===== src/rtl/rr_decoder_sequencer.sv =====
// ---------------------------------------------------------------------------
// rr_decoder_sequencer
//
// Round-robin arbiter that drives a 3-to-8 output decoder. While idle it
// samples the request vector. It grants one requester and holds the decoder
// select (idx) and enable until the consumer pulses done or the grant times
// out. After each grant the next search starts one position past the
// requester that was just served.
//
// Ports
//   clk      in   1     single clock, rising edge
//   rst      in   1     synchronous, active-high reset
//   req      in   N     level-sensitive request vector, bit i = requester i
//   done     in   1     single-cycle pulse: consumer finished with the grant
//   idx      out  IDXW  granted requester index (decoder select), registered
//   enable   out  1     grant active (decoder enable), registered
//   timeout  out  1     one-cycle pulse: grant released by timeout
// ---------------------------------------------------------------------------
module rr_decoder_sequencer #(
    parameter int N       = 8,
    parameter int IDXW    = 3,
    parameter int TIMEOUT = 16
) (
    input  logic            clk,
    input  logic            rst,
    input  logic [N-1:0]    req,
    input  logic            done,
    output logic [IDXW-1:0] idx,
    output logic            enable,
    output logic            timeout
);

    // With TIMEOUT=0 the counter is unused, so it is kept one bit wide.
    localparam int CNTW = (TIMEOUT == 0) ? 1 : $clog2(TIMEOUT + 1);
    localparam logic [CNTW-1:0] CNT_LAST = CNTW'((TIMEOUT == 0) ? 0 : TIMEOUT - 1);

    typedef enum logic {
        S_IDLE  = 1'b0,
        S_GRANT = 1'b1
    } state_t;

    state_t          r_state;
    logic [IDXW-1:0] r_idx;
    logic            r_enable;
    logic            r_timeout;
    logic [IDXW-1:0] r_ptr;
    logic [CNTW-1:0] r_cnt;

    // Rotate requests so that bit 0 is the position right after the last
    // winner. The first set bit of the rotated vector is the next winner.
    // N is a power of two, so the index addition wraps naturally.
    logic [N-1:0]    w_rot;
    logic [IDXW-1:0] w_off;
    logic [IDXW-1:0] w_winner;

    for (genvar gi = 0; gi < N; gi++) begin : g_rot
        assign w_rot[gi] = req[r_ptr + IDXW'(gi + 1)];
    end

    // Scan from the top down so that the lowest set offset is the one kept.
    always_comb begin
        w_off = '0;
        for (int k = N - 1; k >= 0; k--) begin
            if (w_rot[k]) begin
                w_off = IDXW'(k);
            end
        end
    end

    assign w_winner = r_ptr + w_off + IDXW'(1);

    always_ff @(posedge clk) begin
        if (rst) begin
            r_state   <= S_IDLE;
            r_idx     <= '0;
            r_enable  <= 1'b0;
            r_timeout <= 1'b0;
            r_ptr     <= IDXW'(N - 1);
            r_cnt     <= '0;
        end else begin
            r_timeout <= 1'b0;
            case (r_state)
                S_IDLE: begin
                    if (|req) begin
                        r_idx    <= w_winner;
                        r_enable <= 1'b1;
                        r_cnt    <= '0;
                        r_state  <= S_GRANT;
                    end
                end
                S_GRANT: begin
                    if (done) begin
                        // done has priority over a coincident timeout.
                        r_enable <= 1'b0;
                        r_ptr    <= r_idx;
                        r_state  <= S_IDLE;
                    end else if (TIMEOUT != 0 && r_cnt == CNT_LAST) begin
                        r_enable  <= 1'b0;
                        r_ptr     <= r_idx;
                        r_timeout <= 1'b1;
                        r_state   <= S_IDLE;
                    end else if (r_cnt != '1) begin
                        // Saturate rather than wrap; this only matters when
                        // TIMEOUT=0 and the grant is held for a long time.
                        r_cnt <= r_cnt + CNTW'(1);
                    end
                end
                default: begin
                    r_state <= S_IDLE;
                end
            endcase
        end
    end

    assign idx     = r_idx;
    assign enable  = r_enable;
    assign timeout = r_timeout;

endmodule


===== config.mk =====
export PLATFORM = ihp-sg13g2
export DESIGN_NAME = rr_decoder_sequencer
export DESIGN_NICKNAME = d
export VERILOG_FILES = /design/src/rtl/rr_decoder_sequencer.sv
export SDC_FILE = /design/constraint.sdc
export NUM_CORES = 1
export LEC_CHECK = 0
export ABC_AREA = 1
export ABC_CLOCK_PERIOD_IN_PS = 1750
export BUFFER_PORTS_ARGS = -buffer_cell sg13g2_buf_2
export CORE_AREA = 22 22 85 88
export DETAILED_ROUTE_END_ITERATION = 6
export DIE_AREA = 0 0 107 110
export GPL_TIMING_DRIVEN = 0
export PLACE_DENSITY = 0.81
export SETUP_SLACK_MARGIN = 0.2
export SYNTH_ARGS = -nofsm -noshare
export SYNTH_HDL_FRONTEND = slang
export SYNTH_SLANG_ARGS = --single-unit

===== constraint.sdc =====
create_clock -name clk -period 1.75 [get_ports clk]
set_input_delay 0.2625 -clock clk [delete_from_list [all_inputs] [get_ports clk]]
set_output_delay 0.2625 -clock clk [all_outputs]
set_load 0.1 [all_outputs]

==> results of run 1 <==
stage by stage:
stage	cells	area [sq um]	power [mW]
2_1_floorplan	196	2206	0.7023
3_5_place_dp	214	2364	0.7577
5_1_grt	232	2600	0.9507
6_report	232	2600	0.9010
4_1_cts	231	2569	0.8827
3_3_place_gp	211	2342	0.7530
synthesized netlist by cell type:
cell       n  share of area [%]
and2_1     1               0.43
xnor2_1    5                3.4
nand2_2    6                3.1
inv_1     25                6.4
nor2b_1    2               0.86
inv_2      2               0.69
mux2_1     1               0.86
and2_2     1               0.52
nand2b_2   2                1.4
buf_2      2               0.86
nor2b_2    1               0.60
dfrbpq_1  14                 32
tiehi      1               0.34
a21oi_2    2                1.4
nor2_1    15                5.2
nand2b_1   3                1.3
o21ai_1   11                4.7
nand3_1   12                5.2
nand4_1    3                1.5
nand2_1   58                 20
nor3_1     4                1.7
a21oi_1   10                4.3
buf_16     1                2.1
xor2_1     1               0.69
critical path: cells and delay by family (launching register included):
kind / cells / cell delay, ns
xor+xnor: 2 / 0.24
simple gates: 7 / 0.48
buf+inv: 5 / 0.38
flops: 1 / 0.21
compound gates: 2 / 0.20
layout make-up:
type / instances / area [sq um] / share of cell area [%]
plain buffers: 3 / 63.50 / 2.442
flip-flops and latches: 14 / 689.5 / 26.52
clock buffers: 3 / 27.22 / 1.047
multi-input cells: 138 / 1223 / 47.03
tie cells: 14 / 101.6 / 3.908
repair buffers: 33 / 344.7 / 13.26
inverters: 27 / 150.6 / 5.792
flip-flops by register name (all words and copies together) (netlist names):
signal,cells
idx,3
timeout,1
r_state,1
r_cnt,5
r_ptr,3
enable,1
worst paths after layout:
| check | start | cells after the start | slack [ns] | end |
|---|---|---|---|---|
| hold reg to reg | r_cnt[4] | 2 | 0.29 | r_cnt[4] |
| hold / removal | rst | 2 | 0.27 | timeout |
| setup / recovery | r_ptr[1] | 16 | 0.13 | idx[2] |
| setup reg to reg | r_ptr[1] | 16 | 0.13 | idx[2] |
power by group through the flow:
stage                     Sequential, mW  Clock (mW)  Combinational [mW]
after global routing               0.463       0.104               0.384
final                              0.463      0.0911               0.347
after floorplan                    0.513           0               0.190
after CTS                          0.462      0.0942               0.326
after detailed placement           0.470           0               0.287
after global placement             0.470           0               0.283
logic make-up (layout without fill, tap and decap cells):
group                     after synthesis  in the layout  share of synthesized area, %
AOI/OAI and AO/OA                      23             23                         10.40
xor gates and xnor gates                6              6                         4.124
buffers and inverters                  30             66                         10.14
DFF                                    14             14                         32.47
muxes                                   1              1                        0.8591
other                                   1             14                        0.3436
and+or+nand+nor                       108            108                         41.67
routing by layer:
metal   vias to the layer above  GRT usage, %
Metal5                        -             0
Metal4                        0             0
Metal3                       35         7.707
Metal2                      495         11.81
Metal1                      670             -
repair_timing:
item / in CTS / in global routing
setup buffers: 14 / 1
gates cloned: 0 / 0
gates resized for setup: 12 / 8
setup endpoints to repair: 3 / 3
endpoints found under the hold margin: 0 / 0
pin swaps: 9 / 10
==> results.toml, run 1 <==
[run_status]
outcome = "complete, no violations"

[finish]
synthToLayoutAreaGrowth_pct = 23.11
diodes = 0
fin_util_pct = 64.35
final_common_cell = "nand2_1"
fillCellCount = 231
drive_gt1_share_pct = 21.12
final_cell_mix = "nand2_1, inv_1, buf_2"
final_nets = 245

[clock_tree]
clock_latency_ns = 0.17
clk_pin_slew_ns = 0.07
cts_tree = "built"
htreeDepth = 1
cts.sinks = 14
holdBufCountCts = 0
clockBufferDepth = 2
cts_made_buffers = 3
cts-root-buf = "buf_2"

[floorplan]
num_rows = 17
die_h_um = 110
die-area_sq_mm = 0.01177
core_area_sq_mm = 0.004041
num_io_pins = 16
die_w_um = 107
tapCellCount = 0
initial_core_util_pct = 52.27

[timing]
drv_fanout = 0
fin_crit_sh_pct = 92.44
worstMarginPinSlew_ns = 0.2630
fin_crit_ns = 1.618
slew_violations = 0
grt_setup_unrepaired = "true"
clock_skew_ns = 0.001642
relSlewSlack_pct = 89.51
final.setup.worst_slack_ns = 0.1323
finalSetupViolCount = 0
max_freq_mhz = 618.2
setup_tns_ns = 0
hold_viol = 0
finalHoldWorstSlack_ns = 0.2719

[route]
wl_per_cell_um = 16.30
dr_total_vias = 1200
viasPerCell = 5.172
metal2Wirelength_um = 2017
ant_nets = 0
drcViolationCount = 0
wl_um = 3782
highest_layer = "Metal4"
drt-initial-drc-count = 40
wl_metal3_um = 1594
dr.pass1.iters = 4
wl_metal4_um = 170

[logic_synthesis]
synth.avg_cell_area_sq_um = 11.54
ys_seq_area_share_pct = 32.47
ys_seq_elements = 14
yosysWarnings = 1
synth_cell_types = 24
syn-instance-count = 183
syn_area_sq_mm = 0.002112

[critical_path]
cp_cell_sequence = "buf_16, buf_16, xor2_1, buf_2, nand2_1, o21ai_1, buf_1, o21ai_1, and2_2, nand4_1, xnor2_1, inv_1, nand2_2, nand2_1, nand2_1, nand2_1"
worstSetupEndpointType = "flip-flop"
path_max_fanout = 6
cp_data_required_time_ns = 1.81
worstSetupPathType = "flip-flop to flip-flop"
cp_slowest_cell = "dfrbpq_2"
start_kind = "flip-flop"
max_stage_delay_ns = 0.21
cp_common_cell = "nand2_1"
worst-endpoint-arrival_ns = 1.68

[power]
p_switching_mw = 0.2752
power_frac_comb_pct = 38.6
clkPwrFrac_pct = 10.1
ir_worst_vdd_v = 0.002515
sequentialPowerShare_pct = 51.3
p_int_mw = 0.6257
power_density_mw_per_mm2 = 346.5
power.leakage_nw = 101.5
swShare_pct = 30.55

[placement]
dp_hpwl_um = 2854
io_buffers = 15
gp_congestion = 0.4630
place_ws_ns = -0.08414

[flow_run]
maxCapViolations = 0

[grt]
gr-total-overflow = 0
grt_pass1_vias = 1198
grt_pass1_wl_um = 6285
grt_usage_pct = 4.771
antenna_found_initial = 0
grt_max_degree = 9

[worst_hold_path]
hold_class = "input pin to flip-flop"
(Power assumes the default switching activity.)
==> run 2: changes to the inputs <==
--- a/config.mk
+++ b/config.mk
@@ -6,13 +6,14 @@
 export NUM_CORES = 1
 export LEC_CHECK = 0
 export ABC_AREA = 1
-export ABC_CLOCK_PERIOD_IN_PS = 1750
+export ABC_CLOCK_PERIOD_IN_PS = 1710
 export BUFFER_PORTS_ARGS = -buffer_cell sg13g2_buf_2
 export CORE_AREA = 22 22 85 88
 export DETAILED_ROUTE_END_ITERATION = 6
 export DIE_AREA = 0 0 107 110
 export GPL_TIMING_DRIVEN = 0
 export PLACE_DENSITY = 0.81
+export RECOVER_POWER = 100
 export SETUP_SLACK_MARGIN = 0.2
 export SYNTH_ARGS = -nofsm -noshare
 export SYNTH_HDL_FRONTEND = slang
==> constraint.sdc (replaced) <==
create_clock -name clk -period 1.71 [get_ports clk]
set_input_delay 0.2565 -clock clk [delete_from_list [all_inputs] [get_ports clk]]
set_output_delay 0.2565 -clock clk [all_outputs]
set_load 0.1 [all_outputs]
==> run 2 against run 1 <==
Net effect:
- non-clock buffer count unchanged
- cell count unchanged
- hold slack got worse by 0.0078 ns
- utilization decreased by 0.22 points
- fmax decreased by 0.24%
- sequential cell count unchanged
- die area unchanged
- via count decreased by 1.3%
- wire length decreased by 0.26%
- final area decreased by 0.35%
- largest cell class unchanged
- largest power group unchanged
- highest routed layer unchanged
==> results.toml, run 2 (same netlist as run 1, synthesis figures left out) <==
[power]
power.leakage_nw = 101.9
p_switching_mw = 0.2805
swShare_pct = 30.56
clkPwrFrac_pct = 10.1
ir_worst_vdd_v = 0.002572
power_frac_comb_pct = 38.3
p_int_mw = 0.6373
power_density_mw_per_mm2 = 354.3
sequentialPowerShare_pct = 51.6
power.total_mw = 0.9179

[clock_tree]
cts.sinks = 14
clockBufferDepth = 2
htreeDepth = 1
cts-root-buf = "buf_2"
cts_made_buffers = 3
clock_latency_ns = 0.17
cts_tree = "built"
clk_pin_slew_ns = 0.07

[floorplan]
die_w_um = 107
tapCellCount = 0
num_rows = 17
core_area_sq_mm = 0.004041
num_io_pins = 16
die_h_um = 110
initial_core_util_pct = 52.27
die-area_sq_mm = 0.01177

[placement]
io_buffers = 15
place_ws_ns = -0.1241
dp_hpwl_um = 2854
gp_congestion = 0.4630
post-place-cells = 214

[critical_path]
rr_worst_depth = 16
worst-endpoint-arrival_ns = 1.68
path_max_fanout = 6
worstSetupEndpointType = "flip-flop"
timing.rr.start = "r_ptr[1]"
cp_data_required_time_ns = 1.77
crit_start = "r_ptr[1]"
worstSetupPathType = "flip-flop to flip-flop"
start_kind = "flip-flop"

[worst_hold_path]
hold_class = "input pin to flip-flop"
hold_depth = 2
min_from = "rst"

[timing]
grt_setup_unrepaired = "true"
max_freq_mhz = 616.7
final.setup.worst_slack_ns = 0.08848
slew_violations = 0
worstMarginPinSlew_ns = 0.4211
hold_viol = 0
relSlewSlack_pct = 83.20
finalHoldWorstSlack_ns = 0.2642
setup_tns_ns = 0
fin_crit_ns = 1.622
clock_skew_ns = 0.001914
drv_fanout = 0
finalSetupViolCount = 0
fin_crit_sh_pct = 94.83

[finish]
diodes = 0
final_cell_mix = "nand2_1, inv_1, buf_2"
synthToLayoutAreaGrowth_pct = 22.68
drive_gt1_share_pct = 18.97
multi_input_area_sq_mm = 0.001223
regMostFlops = "r_cnt"
fillCellCount = 231
final_common_cell = "nand2_1"
layout.cells.non_filler = 232
largest_reg_flops = 5
final_nets = 245
regArea_sq_um = 689.5

[grt]
grt_max_degree = 9
grt_pass1_vias = 1198
gr-total-overflow = 0
grt_usage_pct = 4.771
grt_pass1_wl_um = 6285
antenna_found_initial = 0

[route]
wl_metal4_um = 169
ant_nets = 0
wl_um = 3772
wl_per_cell_um = 16.26
viasPerCell = 5.103
metal2Wirelength_um = 2019
wl_metal3_um = 1583
drcViolationCount = 0
drt-initial-drc-count = 40
dr_total_vias = 1184
dr.pass1.iters = 4

[flow_run]
maxCapViolations = 0

[run_status]
outcome = "complete, no violations"
[run 2: metal layers]
layer	vias to the layer above	global-route usage, %	part of all wire, %
Metal5	-	0	0
Metal1	670	-	-
Metal3	31	7.707	42
Metal4	0	0	4.5
Metal2	483	11.81	54
[run 2: what timing repair did]
item / 4_1_cts / 5_1_grt
hold buffers: 0 / 0
pin swaps: 9 / 10
setup buffers: 14 / 1
setup endpoints to repair: 3 / 3
gates resized for setup: 12 / 8
[run 2: through the flow]
stage | cell area [sq um] | utilization (%)
after floorplan | 2206 | -
after global placement | 2342 | 57.97
after detailed placement | 2364 | 58.51
after CTS | 2569 | 63.58
after global routing | 2591 | 64.12
final | 2591 | 64.12
[run 2: cell type report]
| cell class | instances | share of cell area, % |
|---|---|---|
| sequential | 14 | 26.61 |
| buffer | 3 | 2.451 |
| multi-input combinational | 138 | 47.20 |
| clock buffer | 3 | 1.050 |
| timing repair buffer | 33 | 12.96 |
| inverter | 27 | 5.812 |
| tie | 14 | 3.922 |
[run 2: final timing paths]
check                                end  slack, ns
worst min register to register  r_cnt[4]       0.29
worst min-delay path             timeout       0.26
worst max register to register    idx[2]       0.09
worst max-delay path              idx[2]       0.09
[run 2: power groups by stage]
stage / sequential [mW] / clock [mW] / combinational (mW)
2_1_floorplan: 0.525 / 0 / 0.194
3_3_place_gp: 0.481 / 0 / 0.289
3_5_place_dp: 0.481 / 0 / 0.294
4_1_cts: 0.473 / 0.0965 / 0.334
5_1_grt: 0.474 / 0.106 / 0.390
6_report: 0.473 / 0.0931 / 0.352
[run 2: critical path, cell delays in order, from the launching register on]
cell      delay (ns)
dfrbpq_2        0.21
buf_16          0.08
buf_16          0.07
xor2_1          0.10
buf_2           0.09
nand2_1         0.04
o21ai_1         0.09
buf_1           0.10
o21ai_1         0.11
and2_2          0.15
nand4_1         0.13
xnor2_1         0.14
inv_1           0.05
nand2_2         0.05
nand2_1         0.03
nand2_1         0.05
nand2_1         0.03
==> run 3: changes to the inputs <==
--- a/config.mk
+++ b/config.mk
@@ -8,11 +8,12 @@
 export ABC_AREA = 1
 export ABC_CLOCK_PERIOD_IN_PS = 1710
 export BUFFER_PORTS_ARGS = -buffer_cell sg13g2_buf_2
+export CAP_MARGIN = 20
 export CORE_AREA = 22 22 85 88
 export DETAILED_ROUTE_END_ITERATION = 6
 export DIE_AREA = 0 0 107 110
 export GPL_TIMING_DRIVEN = 0
-export PLACE_DENSITY = 0.81
+export PLACE_DENSITY = 0.86
 export RECOVER_POWER = 100
 export SETUP_SLACK_MARGIN = 0.2
 export SYNTH_ARGS = -nofsm -noshare
==> run 3 against run 2 <==
Net effect:
- global-route usage about the same
- total power up 0.83%
- clock power up 3.2%
- sequential power about the same
- cell count down 0.86%
- critical path type unchanged
- largest cell class unchanged
==> results.toml, run 3 (same netlist as run 1, synthesis figures left out) <==
[grt]
grt_max_degree = 9
grt_pass1_vias = 1177
gr-total-overflow = 0
grt_pass1_wl_um = 6472
grt_usage_pct = 4.780
antenna_found_initial = 0

[critical_path]
cp_data_required_time_ns = 1.75
worst-endpoint-arrival_ns = 1.71
worstSetupEndpointType = "flip-flop"
path_max_fanout = 6
start_kind = "flip-flop"
rrSetupSlack_ns = 0.04
worstSetupPathType = "flip-flop to flip-flop"

[floorplan]
initial_core_util_pct = 52.27
core_area_sq_mm = 0.004041
num_rows = 17
die_h_um = 110
num_io_pins = 16
die_w_um = 107
tapCellCount = 0
die-area_sq_mm = 0.01177

[placement]
io_buffers = 15
gp_congestion = 0.4764
dp_hpwl_um = 2939

[clock_tree]
cts-root-buf = "buf_2"
cts_tree = "built"
holdBufCountCts = 0
cts_made_buffers = 3
htreeDepth = 1
cts.sinks = 14
clockBufferDepth = 2
clk_pin_slew_ns = 0.07
clock_latency_ns = 0.17

[route]
dr_total_vias = 1189
drt-initial-drc-count = 78
wl_um = 3915
wl_per_cell_um = 17.02
viasPerCell = 5.170
ant_nets = 0
drcViolationCount = 0
dr.pass1.iters = 4

[timing]
grt_setup_unrepaired = "true"
fin_crit_ns = 1.669
max_freq_mhz = 599.1
finalSetupViolCount = 0
worstMarginPinSlew_ns = 0.4237
hold_viol = 0
setup_tns_ns = 0
drv_fanout = 0
clock_skew_ns = 0.0003305
fin_crit_sh_pct = 97.61
slew_violations = 0
relSlewSlack_pct = 83.10

[finish]
final_nets = 243
multi_input_area_sq_mm = 0.001237
synthToLayoutAreaGrowth_pct = 22.68
regArea_sq_um = 689.5
diodes = 0
drive_gt1_share_pct = 20.87
regMostFlops = "r_cnt"
final_cell_mix = "nand2_1, inv_1, buf_2"
fillCellCount = 233
final_common_cell = "nand2_1"
largest_reg_flops = 5

[run_status]
outcome = "complete, no violations"

[flow_run]
maxCapViolations = 0

[power]
power.leakage_nw = 101.3
ir_worst_vdd_v = 0.002251
power.total_mw = 0.9254
power_density_mw_per_mm2 = 357.2

[worst_hold_path]
hold_class = "input pin to flip-flop"
## run 3: worst paths after layout
| check | from | end | depth (start not counted) |
|---|---|---|---|
| setup reg to reg | r_ptr[1] | idx[1] | 16 |
| setup / recovery | r_ptr[1] | idx[1] | 16 |
| hold reg to reg | r_cnt[4] | r_cnt[4] | 2 |
| hold / removal | rst | timeout | 2 |
## run 3: layout make-up
class	instances	share of cell area [%]
Multi-Input combinational cell	138	47.76
Timing Repair Buffer	31	12.32
Tie cell	14	3.922
Sequential cell	14	26.61
Buffer	3	2.451
Inverter	27	5.882
Clock buffer	3	1.050
## run 3: timing repair
| item | in CTS | in global routing |
|---|---|---|
| pin swaps | 10 | 9 |
| gates resized for setup | 13 | 12 |
| setup buffers | 10 | 3 |
| cloned | 0 | 0 |
| endpoints found under the setup margin | 3 | 3 |
## run 3: where the power goes
group | internal [mW] | switching (mW)
Clock | 0.0353 | 0.0607
Sequential | 0.460 | 0.0114
Combinational | 0.138 | 0.219
## run 3: through the flow
stage / worst slack, ns / util [%] / hold WS [ns] / instances / instance area (sq um)
final: 0.04093 / 64.12 / 0.2538 / 230 / 2591
after global routing: -0.09344 / 64.12 / 0.2532 / 230 / 2591
after CTS: 0.1165 / 62.91 / 0.2538 / 227 / 2542
after detailed placement: -0.1256 / 58.51 / 0.2667 / 214 / 2364
after global placement: 0.1191 / 57.97 / 0.2654 / 211 / 2342
after floorplan: 0.2720 / - / 0.2544 / 196 / 2206
## run 3: worst max-delay path, cell delays in order (launching register included)
cell      delay, ns
dfrbpq_2       0.22
buf_16         0.08
buf_16         0.07
xor2_1         0.10
buf_2          0.12
o21ai_1        0.16
nor2_1         0.06
nand2b_2       0.12
nor2b_2        0.07
nand2_2        0.05
nand2b_2       0.04
nand2_2        0.05
xnor2_1        0.12
nand2_2        0.07
buf_2          0.09
nand2_2        0.04
o21ai_1        0.10
## run 3: per-layer routing
metal	global-route usage [%]	part of all wire, %	wire, um
Metal2	13.64	63	2447
Metal5	0	0	0
Metal3	6.306	36	1395
Metal4	0	1.8	72
